**src/rtl/chip_invaders_pkg.sv**
```systemverilog
// Shared types and widths for the chip_invaders game logic.
// Holds the round phase encoding and the top-level menu/game/end encoding.
package chip_invaders_pkg;

    localparam int SCORE_W  = 16;
    localparam int LEVEL_W  = 4;
    localparam int LIVES_W  = 2;
    localparam int DIV_W    = 5;
    localparam int REMAIN_W = 6;
    localparam int PAUSE_W  = 8;

    typedef enum logic [1:0] {
        MENU = 2'd0,
        GAME = 2'd1,
        END  = 2'd2
    } game_state_t;

    typedef enum logic [2:0] {
        IDLE  = 3'd0,
        BREAK = 3'd1,
        PLAY  = 3'd2,
        HIT   = 3'd3,
        OVER  = 3'd4
    } round_phase_t;

    // Level 0 (out of round) reads as level 1 so the subtraction never wraps.
    function automatic logic [DIV_W-1:0] calc_step_div(input logic [LEVEL_W-1:0] level,
                                                       input int base_div,
                                                       input int min_div);
        int steps;
        steps = (level == '0) ? 0 : 2 * (int'(level) - 1);
        if (base_div > min_div + steps) return DIV_W'(base_div - steps);
        return DIV_W'(min_div);
    endfunction

endpackage

```
**src/rtl/game_round_controller_frame_countdown.sv**
```systemverilog
// Frame-based pause timer shared by the HIT and BREAK phases.
// Loads N (0 treated as 1), counts frame ticks down, pulses done on the tick that ends the pause.
module frame_countdown
    import chip_invaders_pkg::*;
#(
    parameter int W = PAUSE_W
) (
    input  logic         i_clk,
    input  logic         i_rst,
    input  logic         i_load,
    input  logic [W-1:0] i_load_val,
    input  logic         i_en,
    input  logic         i_frame_tick,
    output logic         o_done
);

    logic [W-1:0] r_cnt;
    logic         w_at_tc;

    assign w_at_tc = (r_cnt == W'(1));
    assign o_done  = i_en && i_frame_tick && w_at_tc;

    always_ff @(posedge i_clk) begin
        if (i_rst) begin
            r_cnt <= '0;
        end else if (i_load) begin
            r_cnt <= (i_load_val == '0) ? W'(1) : i_load_val;
        end else if (i_en && i_frame_tick && (r_cnt != '0)) begin
            r_cnt <= r_cnt - W'(1);
        end
    end

endmodule

```
**src/rtl/game_round_controller.sv**
```systemverilog
// Sequences one round of play while the top level is in GAME: lives, waves, score, pauses.
//   state | meaning
//   IDLE  | waiting for game_active to rise, enables off
//   BREAK | start / inter-wave banner, counting BREAK_FRAMES ticks
//   PLAY  | player and invaders enabled, events resolved
//   HIT   | frozen after a player hit, counting HIT_FRAMES ticks
//   OVER  | round lost, game_over held until game_active falls
module game_round_controller
    import chip_invaders_pkg::*;
#(
    parameter int LIVES_INIT    = 3,
    parameter int INVADER_COUNT = 32,
    parameter int HIT_FRAMES    = 60,
    parameter int BREAK_FRAMES  = 90,
    parameter int MAX_LEVEL     = 15,
    parameter int POINTS        = 10,
    parameter int BASE_DIV      = 16,
    parameter int MIN_DIV       = 4
) (
    input  logic               i_clk,
    input  logic               i_rst,
    input  logic               i_frame_tick,
    input  logic               i_game_active,
    input  logic               i_player_hit,
    input  logic               i_invader_killed,
    input  logic               i_invaders_landed,
    output logic [2:0]         o_phase,
    output logic               o_player_en,
    output logic               o_invader_en,
    output logic [DIV_W-1:0]   o_step_div,
    output logic [LIVES_W-1:0] o_lives,
    output logic [LEVEL_W-1:0] o_level,
    output logic [SCORE_W-1:0] o_score,
    output logic               o_game_over
);

    round_phase_t          r_phase;
    logic [LIVES_W-1:0]    r_lives;
    logic [LEVEL_W-1:0]    r_level;
    logic [SCORE_W-1:0]    r_score;
    logic [REMAIN_W-1:0]   r_remaining;
    logic                  r_game_active_d;
    logic                  r_player_en;
    logic                  r_invader_en;
    logic                  r_game_over;

    logic                  w_rise;
    logic                  w_in_play;
    logic                  w_start;
    logic                  w_landed;
    logic                  w_hit;
    logic                  w_hit_last;
    logic                  w_kill;
    logic                  w_clear;
    logic                  w_pause_en;
    logic                  w_pause_done;
    logic                  w_load;
    logic [PAUSE_W-1:0]    w_load_val;
    logic [LIVES_W-1:0]    w_lives_dec;
    logic [REMAIN_W-1:0]   w_remaining_next;
    logic [SCORE_W:0]      w_score_sum;
    logic [SCORE_W-1:0]    w_score_next;

    assign w_rise      = i_game_active && !r_game_active_d;
    assign w_in_play   = i_game_active && (r_phase == PLAY);
    assign w_start     = i_game_active && (r_phase == IDLE) && w_rise;
    assign w_landed    = w_in_play && i_invaders_landed;
    assign w_hit       = w_in_play && !i_invaders_landed && i_player_hit;
    assign w_lives_dec = (r_lives == '0) ? '0 : r_lives - LIVES_W'(1);
    assign w_hit_last  = w_hit && (w_lives_dec == '0);
    assign w_kill      = w_in_play && i_invader_killed;

    assign w_remaining_next = (w_kill && (r_remaining != '0)) ? r_remaining - REMAIN_W'(1)
                                                              : r_remaining;
    // Also fires on the first PLAY cycle after a hit swallowed the last kill.
    assign w_clear = w_in_play && !i_invaders_landed && !i_player_hit && (w_remaining_next == '0);

    assign w_score_sum  = {1'b0, r_score} + (SCORE_W+1)'(POINTS);
    assign w_score_next = w_score_sum[SCORE_W] ? '1 : w_score_sum[SCORE_W-1:0];

    assign w_pause_en = (r_phase == BREAK) || (r_phase == HIT);
    assign w_load     = w_start || w_clear || (w_hit && !w_hit_last);
    assign w_load_val = w_hit ? PAUSE_W'(HIT_FRAMES) : PAUSE_W'(BREAK_FRAMES);

    frame_countdown #(
        .W (PAUSE_W)
    ) u_pause (
        .i_clk        (i_clk),
        .i_rst        (i_rst),
        .i_load       (w_load),
        .i_load_val   (w_load_val),
        .i_en         (w_pause_en),
        .i_frame_tick (i_frame_tick),
        .o_done       (w_pause_done)
    );

    always_ff @(posedge i_clk) begin
        if (i_rst) begin
            r_phase         <= IDLE;
            r_lives         <= '0;
            r_level         <= '0;
            r_score         <= '0;
            r_remaining     <= '0;
            r_player_en     <= 1'b0;
            r_invader_en    <= 1'b0;
            r_game_over     <= 1'b0;
            // A game_active that is already high must toggle before a round starts.
            r_game_active_d <= 1'b1;
        end else begin
            r_game_active_d <= i_game_active;
            if (!i_game_active) begin
                r_phase      <= IDLE;
                r_player_en  <= 1'b0;
                r_invader_en <= 1'b0;
                r_game_over  <= 1'b0;
            end else begin
                case (r_phase)
                    IDLE: begin
                        if (w_rise) begin
                            r_lives     <= LIVES_W'(LIVES_INIT);
                            r_level     <= LEVEL_W'(1);
                            r_score     <= '0;
                            r_remaining <= REMAIN_W'(INVADER_COUNT);
                            r_phase     <= BREAK;
                        end
                    end
                    BREAK, HIT: begin
                        if (w_pause_done) begin
                            r_phase      <= PLAY;
                            r_player_en  <= 1'b1;
                            r_invader_en <= 1'b1;
                        end
                    end
                    PLAY: begin
                        if (i_invader_killed) r_score <= w_score_next;
                        r_remaining <= w_remaining_next;
                        if (w_landed) begin
                            r_lives      <= '0;
                            r_phase      <= OVER;
                            r_game_over  <= 1'b1;
                            r_player_en  <= 1'b0;
                            r_invader_en <= 1'b0;
                        end else if (w_hit) begin
                            r_lives      <= w_lives_dec;
                            r_player_en  <= 1'b0;
                            r_invader_en <= 1'b0;
                            if (w_hit_last) begin
                                r_phase     <= OVER;
                                r_game_over <= 1'b1;
                            end else begin
                                r_phase <= HIT;
                            end
                        end else if (w_clear) begin
                            if (r_level < LEVEL_W'(MAX_LEVEL)) r_level <= r_level + LEVEL_W'(1);
                            r_remaining  <= REMAIN_W'(INVADER_COUNT);
                            r_phase      <= BREAK;
                            r_player_en  <= 1'b0;
                            r_invader_en <= 1'b0;
                        end
                    end
                    OVER: begin
                        r_game_over <= 1'b1;
                    end
                    default: begin
                        r_phase <= IDLE;
                    end
                endcase
            end
        end
    end

    assign o_phase      = r_phase;
    assign o_player_en  = r_player_en;
    assign o_invader_en = r_invader_en;
    assign o_lives      = r_lives;
    assign o_level      = r_level;
    assign o_score      = r_score;
    assign o_game_over  = r_game_over;
    assign o_step_div   = calc_step_div(r_level, BASE_DIV, MIN_DIV);

endmodule

```
**config.mk**
```make
export PLATFORM = asap7
export DESIGN_NAME = game_round_controller
export DESIGN_NICKNAME = d
export VERILOG_FILES = /design/src/rtl/chip_invaders_pkg.sv /design/src/rtl/game_round_controller_frame_countdown.sv /design/src/rtl/game_round_controller.sv
export SDC_FILE = /design/constraint.sdc
export NUM_CORES = 1
export LEC_CHECK = 0
export BUFFER_PORTS_ARGS = -buffer_cell BUFx2_ASAP7_75t_R
export CORE_MARGIN = 1
export CORE_UTILIZATION = 45
export CORNER = TC
export CTS_CLUSTER_SIZE = 16
export DETAILED_ROUTE_END_ITERATION = 6
export PLACE_DENSITY = 0.66
export SETUP_SLACK_MARGIN = 40.0
export SLEW_MARGIN = 0
export SYNTH_ARGS = -nofsm -noshare
export SYNTH_HDL_FRONTEND = slang
export SYNTH_SLANG_ARGS = --single-unit
```
**constraint.sdc**
```tcl
# times in ps, capacitances in fF
create_clock -name i_clk -period 390 [get_ports i_clk]
set_input_delay 19.5 -clock i_clk [delete_from_list [all_inputs] [get_ports i_clk]]
set_output_delay 19.5 -clock i_clk [all_outputs]
set_load 5 [all_outputs]
```
# ---- Word-level counts from Yosys, hierarchy flattened
# Cells that the tools add are included.
dict set report totals {
  register_bits 42
  latchBits 0
  ramBits 0
  mem_bits_ro 0
  in_bits 7
  out_inout_bits 33
  word_cells 125
  n_memories 0
}
dict set report op_classes {
  add_sub_neg 8
  n_mul 0
  n_div 0
  order_cmp 2
  n_eq_ne 15
  shift 0
  n_mux 45
  bitwise 2
  n_reduce_logical 44
}
# operator count
set ops {}
lappend ops {{$mux 16} 3}
lappend ops {{$add 4x32->32 const A} 1}
lappend ops {{$gt 6x32->1 const A} 1}
lappend ops {{$mux 32} 1}
lappend ops {{$pmux 16 s2} 1}
lappend ops {{$mux 6} 5}
lappend ops {{$mux 4} 5}
lappend ops {{$mux 3} 6}
lappend ops {{$add 16x4->17 const B} 1}
lappend ops {{$logic_and 1x1->1} 16}
lappend ops {{$mux 8} 2}
lappend ops {{$mux 7} 2}
lappend ops {{$pmux 3 s4} 1}
lappend ops {{$pmux 6 s2} 1}
lappend ops {{$reduce_and 4->1} 3}
lappend ops {{$mux 5} 2}
lappend ops {{$ne 2x2->1 const B} 5}
lappend ops {{$reduce_and 3->1} 3}
lappend ops {{$eq 8x1->1 const B} 1}
lappend ops {{$logic_not 8->1} 1}
lappend ops {{$mux 1} 8}
lappend ops {{$mux 2} 4}
lappend ops {{$pmux 4 s2} 1}
lappend ops {{$reduce_bool 2->1} 4}
lappend ops {{other kinds (26)} 38}

# ---- Longest topological paths before layout
# Gate-level depths: netlist of run 1.
dict set report logic_depth {
  depth_word 11
  ltp_mapped 9
}

# ---- Cells and area by module
# A second synthesis of run 1 with hierarchy kept.
dict set report hier_totals {
  cells_unflattened 337
  hier_area_um2 39.322
}
# module instances cells_each area_per_inst_um2 seq_area_each_um2
set modules_own_cells {}
lappend modules_own_cells {game_round_controller 1 271 31.070 9.914}
lappend modules_own_cells {frame_countdown 1 66 8.252 2.333}

# ---- Worst setup path before layout of run 1
# No wires, ideal clock.
dict set report synth_path {
  path_kind {register to register}
  start {register r_score[1], in the netlist o_score[1]}
  end {register r_score[6], in the netlist o_score[6]}
  setup_time_ps 20.7
  t_arrival_ps 290.1
  required_ps 369.3
  path_slack_ps 79.2
  path_stages_with_launch 8
  period_less_slack_ps 310.8
  path_cell_list {DFFHQNx1 -> OA21x2 -> OR5x1 -> NOR2x2 -> NAND3x1 -> BUFx3 -> OA211x2 -> NOR2x1}
}
dict set report synth_between {
  elab_chain_len 4
}
# element line
set synth_rtl {}
lappend synth_rtl {{start: declaration} game_round_controller.sv:40} ;# logic [SCORE_W-1:0] r_score;
lappend synth_rtl {{start signal: assignment} game_round_controller.sv:135} ;# if (i_invader_killed) r_score <= w_score_next;
lappend synth_rtl {{$add 16x4->17} game_round_controller.sv:78} ;# assign w_score_sum = {1'b0, r_score} + (SCORE_W+1)'(POINTS);
lappend synth_rtl {{$mux 16} game_round_controller.sv:79} ;# assign w_score_next = w_score_sum[SCORE_W] ? '1 : w_score_sum[SCORE_W-1:0];
lappend synth_rtl {{$mux 16} game_round_controller.sv:135}
lappend synth_rtl {{$pmux 16 s2} game_round_controller.sv:117} ;# case (r_phase)
# No other way between the ends. The select of a mux whose other input is x is not followed.
# A chain may end at the register's enable or synchronous reset.

# ---- Worst setup path in the final report of run 1
dict set report layout_path {
  start {register r_phase[2], in the netlist o_phase[2]}
  end {register r_score[1], in the netlist o_score[1]}
}
dict set report layout_between {
  elab_chain_len 3
  word_cells_on_any_way 7
  cone_classes {eq/ne: 3; mux: 1; reduce/logical: 3}
}
# element line
set layout_rtl {}
lappend layout_rtl {{start: declaration} game_round_controller.sv:37} ;# round_phase_t r_phase;
lappend layout_rtl {{start signal: assignment} game_round_controller.sv:99} ;# r_phase <= IDLE;
lappend layout_rtl {{start signal: assignment} game_round_controller.sv:112} ;# r_phase <= IDLE;
lappend layout_rtl {{start signal: assignment} game_round_controller.sv:124} ;# r_phase <= BREAK;
lappend layout_rtl {{$eq 3x2->1 or $logic_not 3->1 (tied branches)} game_round_controller.sv:117}
lappend layout_rtl {{$ne 2x2->1 (no line) or $reduce_bool 2->1 (tied branches)} -}
lappend layout_rtl {{$reduce_and 4->1 (no line)} -}
# Several ways; a longest one is shown, not always the timed one.

==> results.cfg, run 1 <==
[pwr]
total_power_per_unit_cell_area_nw_per_um2 = 5640
power_frac_clock_pct = 32.6
netSwitchingPower_mw = 0.0652
switching_share_pct = 26.8
power_frac_comb_pct = 13.3
p_int_mw = 0.178
vdd_ir_drop_max_mv = 1.90
seq_power_share_pct = 54.2
leakagePower_nw = 42.1

[layout]
fill_cell_total_of_the_finished_layout = 468
layout.nets = 367
layout.cell_area.non_filler_sq_um = 43.1
num_antenna_cells = 0
sequential_cell_area_sq_um = 12.2
area_growth_syn_to_layout_pct = 12.2
multi_input_area_sq_um = 22.6
drive_gt1_share_pct = 33.2

[min_path]
hold_path.class = in2reg

[yosys]
synth_sequential_area_ratio_pct = 31.9
asyncSetResetFlopFracSynth_pct = 0
synth_largest_area_cell = DFFHQNx1_ASAP7_75t_R
synth-warning-count = 1
post_syn_area_sq_um = 38.4
netlist-cell-type-count = 37
synth_most_common_cell = INVx1_ASAP7_75t_R
synthesis.nets = 331
synth_cells = 324
synth_top_cell_area_share_pct = 31.9
netlist_top_cells_area = DFFHQNx1_ASAP7_75t_R (32%), OR3x1_ASAP7_75t_R (5.9%), AOI21x1_ASAP7_75t_R (5.2%)
yosys_most_used_dff = DFFHQNx1_ASAP7_75t_R
ys_seq_elements = 42
synth.cells.most_frequent = INVx1_ASAP7_75t_R (43), DFFHQNx1_ASAP7_75t_R (42), OR3x1_ASAP7_75t_R (26)
synth_area_per_cell_sq_um = 0.119

[critical_path]
cpPeakStageDelay_ps = 87
worstPathRequired_ps = 432
path_cells = AND2x4 -> AND4x1 -> BUFx3 -> NAND3x1 -> OA211x2 -> NOR2x1
endpoint_kind = register
critical_path.startpoint_type = register
critPathMaxFanout = 14
path_class = reg2reg
crit_arrival_ps = 379
critPathSlowestCell = DFFHQNx1_ASAP7_75t_R

[route]
ant_nets = 0
avgRoutedWirePerCell_microns = 1.79
vias_post_dr = 2964
detail_route.wirelength.m2_microns = 323
via_per_inst = 6.94
wl_m4_microns = 52
detailroute.wirelength.m3_microns = 366
drc_viols = 0
starting_drc_count_in_detailed_routing = 85
routed_wirelength_microns = 766
number_of_optimization_iterations_in_the_first_detailed_route_pass = 4

[floorplan]
floorplan.die.height_microns = 11.2
placeableCoreArea_sq_um = 81.8
floorplan.initialDensity_pct = 47.0
io-pin-count = 40
dieWidth_microns = 11.2
fp-row-count = 33
floorplan.die_area_sq_um = 126

[timing]
finalHoldWorstSlack_ps = 3.40
timing.slew.headroom_pct = 66.7
fmaxAchievable_mhz = 2960
setup_viol_count_final = 0
hold_viol_final = 0
final_min_period_over_clock_period_pct = 86.5
rsz0062_at_grt = no
drv_slew = 0
worst-slew-pin-transition_ps = 106
final.min_clock_period_ps = 337
final.setup_skew_ps = 6.15
totalNegativeSetupSlack_ps = 0

[global_route]
global_route_wire_length_before_repair_mm = 1.26
first_global_vias = 2719
grt_max_degree = 18
leftover_overflow_at_the_end_of_global_routing = 0
grt_util_all_layers_pct = 7.67

[clocking]
cts.htree.levels = 2
cts_tree = done
clock-root-buffer = BUFx2_ASAP7_75t_R
cts_max_path_buffers = 2
clock_latency_on_the_worst_skew_pair_ps = 56
clkSinkCount = 42
clk_transition_reported_paths_ps = 42
numCtsBuffers = 5

[placement]
numPortBuffers = 38
place.detailed.hpwl_microns = 577
globalplace.congestion = 0.532
placedInstanceArea_sq_um = 42.0

[flow_run]
max_cap_viol_count = 0

[run_status]
outcome = finished clean
-- layer usage --
layer	track usage, %	vias to the layer above	share of wire, %
M1	-	1201	-
M2	18.2	1593	42
M3	15.0	137	48
M4	2.07	33	6.8
M5	2.11	0	3.1
M6	0	0	0
M7	0	-	0
-- cell families after synthesis --
family / count (synthesis) / share of synthesized area (%)
and+or+nand+nor: 126 / 30.5
buffers and inverters: 62 / 9.26
xor gates and xnor gates: 6 / 2.50
AOI/OAI and AO/OA: 87 / 25.8
other: 1 / 0.114
DFF: 42 / 31.9
-- stage by stage --
stage,utilization [%],instances,power (mW),worst slack (ps)
after detailed placement,51.4,416,0.169,52.1
after CTS,52.6,426,0.245,49.5
after global placement,51.4,416,0.169,55.6
final,52.7,427,0.243,52.6
after floorplan,-,324,0.164,79.2
after global routing,52.7,427,0.250,43.2
-- state kept, by name (all words and copies together) (netlist names) --
register,count
o_game_over,1
r_game_active_d,1
o_invader_en,1
u_pause.r_cnt,8
r_remaining,6
o_level,4
o_phase,3
o_score,16
o_lives,2
-- what timing repair did --
item,in CTS,in global routing
setup buffers,0,1
setup endpoints to repair,0,6
hold endpoints to repair,6,0
hold buffers,2,0
resized for setup,0,0
-- path summary, 6_finish.rpt --
kind | cells past startpoint | endpoint | slack (ps) | from
worst min register to register | 1 | o_game_over$_SDFFE_PP0P_ | 53 | o_game_over$_SDFFE_PP0P_
worst max register to register | 6 | o_score[1]$_SDFFE_PP0P_ | 53 | o_phase[2]$_SDFFE_PP0P_
worst min-delay path | 3 | r_game_active_d$_SDFF_PP1_ | 3 | i_game_active
worst max-delay path | 6 | o_score[1]$_SDFFE_PP0P_ | 53 | o_phase[2]$_SDFFE_PP0P_
-- placed cells by master, fill, tap and decap left out, types with 6 or more instances in the layout --
cell type / n
AND2x2_ASAP7_75t_R: 13
AND3x1_ASAP7_75t_R: 20
AND4x1_ASAP7_75t_R: 14
AO21x1_ASAP7_75t_R: 19
AOI21x1_ASAP7_75t_R: 17
BUFx2_ASAP7_75t_R: 45
BUFx3_ASAP7_75t_R: 6
DFFHQNx1_ASAP7_75t_R: 42
INVx1_ASAP7_75t_R: 43
NAND2x1_ASAP7_75t_R: 13
NOR2x1_ASAP7_75t_R: 20
OA211x2_ASAP7_75t_R: 15
OA21x2_ASAP7_75t_R: 19
OR3x1_ASAP7_75t_R: 26
OR4x1_ASAP7_75t_R: 9
-- cell type report --
type,count,area share (%)
sequential,42,28.4
tie,1,0.101
multi-input combinational,219,52.4
inverter,45,4.70
clock buffer,7,1.79
clock inverter,1,0.169
tap,66,4.46
timing repair buffer,46,7.98
-- critical path: cells and delay by family, from the launching register on --
family	cells	cell delay, ps
buffers and inverters	1	40
DFF	1	87
AOI/OAI and AO/OA	1	62
and+or+nand+nor	4	127
-- power groups by stage --
stage	Clock [mW]	Sequential [mW]	Combinational, mW
3_3_place_gp	0	0.138	0.0318
4_1_cts	0.0811	0.132	0.0322
2_1_floorplan	0	0.137	0.0269
3_5_place_dp	0	0.138	0.0318
5_1_grt	0.0841	0.132	0.0337
6_report	0.0791	0.132	0.0323
Power figures use the tool's default switching activity.
==> run 2, diff against run 1 <==
--- a/config.mk
+++ b/config.mk
@@ -6,12 +6,15 @@
 export NUM_CORES = 1
 export LEC_CHECK = 0
 export BUFFER_PORTS_ARGS = -buffer_cell BUFx2_ASAP7_75t_R
+export CELL_PAD_IN_SITES_DETAIL_PLACEMENT = 1
+export CELL_PAD_IN_SITES_GLOBAL_PLACEMENT = 1
 export CORE_MARGIN = 1
 export CORE_UTILIZATION = 45
 export CORNER = TC
 export CTS_CLUSTER_SIZE = 16
 export DETAILED_ROUTE_END_ITERATION = 6
-export PLACE_DENSITY = 0.66
+export HOLD_SLACK_MARGIN = 5.0
+export PLACE_DENSITY_LB_ADDON = 0.1
 export SETUP_SLACK_MARGIN = 40.0
 export SLEW_MARGIN = 0
 export SYNTH_ARGS = -nofsm -noshare
==> results.cfg, run 2 (synthesis results as in run 1) <==
[critical_path]
path_cells = INVx3 -> OR4x1 -> BUFx3 -> OA21x2 -> OA21x2 -> AOI21x1 -> AO221x2
path_delay_family = compound AO/OA/AOI/OAI gates
crit_arrival_ps = 376
cpPeakStageDelay_ps = 91
critical_path.startpoint_type = register
critical_path_buf_inv_count = 2
path_class = reg2reg
cp_common_cell = OA21x2_ASAP7_75t_R
critPathSlowestCell = DFFHQNx1_ASAP7_75t_R
critPathMaxFanout = 11
endpoint_kind = register
worstPathRequired_ps = 432

[timing]
rsz0062_at_grt = no
final.min_clock_period_ps = 334
final.setup_skew_ps = 6.39
hold_viol_final = 0
totalNegativeSetupSlack_ps = 0
setup_viol_count_final = 0
drv_slew = 0
final_min_period_over_clock_period_pct = 85.7
timing.slew.headroom_pct = 66.6
worst-slew-pin-transition_ps = 107
fmaxAchievable_mhz = 2990

[floorplan]
floorplan.die_area_sq_um = 126
fp-row-count = 33
floorplan.die.height_microns = 11.2
floorplan.initialDensity_pct = 47.0
placeableCoreArea_sq_um = 81.8
dieWidth_microns = 11.2
io-pin-count = 40

[global_route]
global_route_wire_length_before_repair_mm = 1.38
first_global_vias = 2887
leftover_overflow_at_the_end_of_global_routing = 0
grt_max_degree = 18
grt_util_all_layers_pct = 8.46

[layout]
num_antenna_cells = 0
final_common_cell = BUFx2_ASAP7_75t_R
layout.cell_area.non_filler_sq_um = 43.1
area_growth_syn_to_layout_pct = 12.0
largest_register_ffs = 16
layout.nets = 369
drive_gt1_share_pct = 33.8
mostFrequentLayoutCells = BUFx2_ASAP7_75t_R (46), INVx1_ASAP7_75t_R (43), DFFHQNx1_ASAP7_75t_R (41), OR3x1_ASAP7_75t_R (26)

[pwr]
total_power_mw = 0.224
total_power_per_unit_cell_area_nw_per_um2 = 5200
leakagePower_nw = 41.9
vdd_ir_drop_max_mv = 1.67

[flow_run]
max_cap_viol_count = 0

[placement]
place.detailed.hpwl_microns = 620
globalplace.congestion = 0.545
placedInstanceArea_sq_um = 42.0
numPortBuffers = 38

[min_path]
hold_path.class = in2reg

[route]
routed_wirelength_microns = 840
number_of_optimization_iterations_in_the_first_detailed_route_pass = 3
drc_viols = 0
via_per_inst = 6.96
detail_route.wirelength.m2_microns = 362
starting_drc_count_in_detailed_routing = 63
ant_nets = 0
detailroute.wirelength.m3_microns = 402
avgRoutedWirePerCell_microns = 1.97
vias_post_dr = 2970
wl_m4_microns = 53

[run_status]
outcome = finished clean

[clocking]
clock-root-buffer = BUFx2_ASAP7_75t_R
numCtsBuffers = 5
clkSinkCount = 42
cts_max_path_buffers = 2
cts_tree = done
clk_transition_reported_paths_ps = 40
cts.htree.levels = 2
clock_latency_on_the_worst_skew_pair_ps = 55
==> run 2: stage by stage <==
step,hold WS [ps],utilization (%),cells,setup WS (ps)
final,9.08,52.6,427,55.7
after global routing,8.18,52.6,427,45.5
after CTS,5.40,52.2,424,47.4
after detailed placement,54.7,51.4,416,50.0
after global placement,54.6,51.4,416,54.9
after floorplan,30.2,-,324,79.2
==> run 2: final timing paths <==
| check | cells past startpoint | startpoint | slack [ps] | end |
|---|---|---|---|---|
| max | 7 | o_phase[0]$_SDFFE_PP0P_ | 56 | o_level[1]$_SDFFE_PP0P_ |
| min reg2reg | 1 | o_game_over$_SDFFE_PP0P_ | 53 | o_game_over$_SDFFE_PP0P_ |
| min | 4 | i_invaders_landed | 9 | o_lives[1]$_SDFFE_PP0P_ |
| max reg2reg | 7 | o_phase[0]$_SDFFE_PP0P_ | 56 | o_level[1]$_SDFFE_PP0P_ |
==> run 2: routing by layer <==
metal  track usage [%]  vias to the layer above  part of all wire, %
M1                   -                     1202                    -
M2                20.2                     1622                   43
M3                16.7                      119                   48
M4                2.55                       27                  6.3
M5                1.68                        0                  2.6
M6                   0                        0                    0
M7                   0                        -                    0
==> run 2: cell type report <==
| cell class | count | area, sq um |
|---|---|---|
| Inverter | 45 | 2.03 |
| Clock buffer | 6 | 0.481 |
| Sequential cell | 42 | 12.3 |
| Fill cell | 629 | 38.7 |
| Tap cell | 66 | 1.92 |
| Tie cell | 1 | 0.0437 |
| Timing Repair Buffer | 48 | 3.60 |
| Multi-Input combinational cell | 219 | 22.7 |
==> run 2: worst min-delay path, stage by stage <==
cell and delay (ps):
BUFx2_ASAP7_75t_R 20, AO21x1_ASAP7_75t_R 16, AO21x1_ASAP7_75t_R 19, AOI21x1_ASAP7_75t_R 9
==> run 2: repair_timing <==
item | in CTS | in global routing
hold buffers | 2 | 1
setup endpoints to repair | 0 | 6
setup buffers | 0 | 2
resized for setup | 0 | 2
endpoints found under the hold margin | 11 | 1
==> run 2: power by group <==
group,total (mW),internal (mW),switching [mW]
combinational,0.0326,0.0131,0.0194
sequential,0.132,0.129,0.00269
clock,0.0593,0.0179,0.0414
==> run 3, diff against run 2 <==
==> constraint.sdc (replaced) <==
# times in ps, capacitances in fF
create_clock -name i_clk -period 380 [get_ports i_clk]
set_input_delay 19 -clock i_clk [delete_from_list [all_inputs] [get_ports i_clk]]
set_output_delay 19 -clock i_clk [all_outputs]
set_load 5 [all_outputs]
==> results.cfg, run 3 (synthesis results as in run 1) <==
[run_status]
outcome = finished clean

[pwr]
power_frac_clock_pct = 37.4
seq_power_share_pct = 50.2
vdd_ir_drop_max_mv = 1.80
switching_share_pct = 25.4
leakagePower_nw = 42.9
total_power_per_unit_cell_area_nw_per_um2 = 6180
netSwitchingPower_mw = 0.0685
power_frac_comb_pct = 12.4
p_int_mw = 0.201
total_power_mw = 0.270

[timing]
final.min_clock_period_ps = 330
totalNegativeSetupSlack_ps = 0
timing.slew.headroom_pct = 65.4
rsz0062_at_grt = no
final.setup_skew_ps = 5.95
setup_viol_count_final = 0
finalHoldWorstSlack_ps = 7.55
hold_viol_final = 0
fmaxAchievable_mhz = 3030
worst-slew-pin-transition_ps = 111
drv_slew = 0
final_min_period_over_clock_period_pct = 86.7

[clocking]
numCtsBuffers = 5
clk_transition_reported_paths_ps = 42
clock_latency_on_the_worst_skew_pair_ps = 57
cts_tree = done
clock-root-buffer = BUFx2_ASAP7_75t_R
cts.htree.levels = 2
clkSinkCount = 42
cts_max_path_buffers = 2

[layout]
drive_gt1_share_pct = 34.4
final_common_cell = BUFx2_ASAP7_75t_R
num_antenna_cells = 0
fill_cell_total_of_the_finished_layout = 632
largest_register_ffs = 16
area_growth_syn_to_layout_pct = 13.7
multi_input_area_sq_um = 22.7
finish.cell_count_without_fillers = 429
sequential_cell_area_sq_um = 12.3
layout.nets = 369
mostFrequentLayoutCells = BUFx2_ASAP7_75t_R (47), INVx1_ASAP7_75t_R (43), DFFHQNx1_ASAP7_75t_R (40), OR3x1_ASAP7_75t_R (26)

[critical_path]
path_class = reg2reg
origin_of_the_critical_flop_to_flop_path = o_phase[1]$_SDFFE_PP0P_
endpoint_kind = register
crit_arrival_ps = 374
timing.reg2reg.setup_slack_ps = 50
worst_r2r_endpoint = o_level[3]$_SDFFE_PP0P_
worstPathRequired_ps = 424
ff2ff_path_depth = 6
critical_path.startpoint_type = register
critPathMaxFanout = 9

[min_path]
worstHoldPathCells = 4
startpoint_of_the_tightest_hold_check_path = i_player_hit
worstHoldEndpoint = o_lives[1]$_SDFFE_PP0P_
hold_path.class = in2reg

[route]
via_per_inst = 7.06
routed_wirelength_microns = 844
starting_drc_count_in_detailed_routing = 83
drc_viols = 0
number_of_optimization_iterations_in_the_first_detailed_route_pass = 3
ant_nets = 0
avgRoutedWirePerCell_microns = 1.97
vias_post_dr = 3027

[floorplan]
io-pin-count = 40
floorplan.die_area_sq_um = 126
placeableCoreArea_sq_um = 81.8
floorplan.initialDensity_pct = 47.0
fp-row-count = 33
dieWidth_microns = 11.2
floorplan.die.height_microns = 11.2

[placement]
globalplace.congestion = 0.530
place.detailed.hpwl_microns = 624
place.detailed.instances = 416
numPortBuffers = 38

[flow_run]
max_cap_viol_count = 0

[global_route]
grt_util_all_layers_pct = 8.35
leftover_overflow_at_the_end_of_global_routing = 0
first_global_vias = 2940
global_route_wire_length_before_repair_mm = 1.37
grt_max_degree = 20
-- run 3: changes by cell type in the layout (fill, tap and decap cells not counted), sizes merged --
cell and change:
BUF +2
-- run 3: worst max path at each step --
stage | start | end
4_1_cts | o_score[2]$_SDFFE_PP0P_ | o_score[6]$_SDFFE_PP0P_
3_3_place_gp | o_score[1]$_SDFFE_PP0P_ | o_score[1]$_SDFFE_PP0P_
6_report | o_phase[1]$_SDFFE_PP0P_ | o_level[3]$_SDFFE_PP0P_
2_1_floorplan | o_score[1]$_SDFFE_PP0P_ | o_score[6]$_SDFFE_PP0P_
5_1_grt | o_phase[1]$_SDFFE_PP0P_ | o_level[3]$_SDFFE_PP0P_
3_5_place_dp | o_score[1]$_SDFFE_PP0P_ | o_score[1]$_SDFFE_PP0P_
-- run 3: per-stage QoR --
step,area (sq um),utilization (%),worst slack (ps)
finish,43.7,53.4,50.5
global route,43.7,53.4,44.2
CTS,43.5,53.1,43.0
detailed placement,42.0,51.4,41.9
global placement,42.0,51.4,43.6
floorplan,38.4,-,69.2
-- run 3: area by class of cell --
cell class	count	area share, %
multi-input cells	219	52.0
flip-flops and latches	42	28.1
well taps	66	4.40
inverters	45	4.64
repair buffers	48	8.21
clock buffers	8	2.57
tie cells	1	0.100
-- run 3: timing repair --
| action | CTS | global route |
|---|---|---|
| endpoints found under the hold margin | 7 | 1 |
| gates resized for setup | 0 | 3 |
| setup buffers | 1 | 0 |
| setup endpoints to repair | 4 | 10 |
| hold buffers | 3 | 1 |
-- run 3: critical path, stage by stage (launching register included) --
cell and delay [ps]:
DFFHQNx2_ASAP7_75t_R 89, INVx3_ASAP7_75t_R 19, AND3x1_ASAP7_75t_R 44, AND3x1_ASAP7_75t_R 31, AND4x1_ASAP7_75t_R 55, AND4x1_ASAP7_75t_R 44
AO221x2_ASAP7_75t_R 33
-- run 3: routing by layer --
metal	track usage, %	vias to the layer above	wire length (microns)
M4	2.68	25	63
M1	-	1204	-
M2	18.9	1658	353
M7	0	-	0
M3	16.8	140	403
M5	2.11	0	24
M6	0	0	0
-- run 3: power groups by stage --
stage / clock (mW) / sequential, mW / combinational (mW)
after global routing: 0.106 / 0.136 / 0.0351
after detailed placement: 0 / 0.141 / 0.0327
final: 0.101 / 0.135 / 0.0336
after global placement: 0 / 0.141 / 0.0327
after floorplan: 0 / 0.141 / 0.0276
after CTS: 0.101 / 0.135 / 0.0334
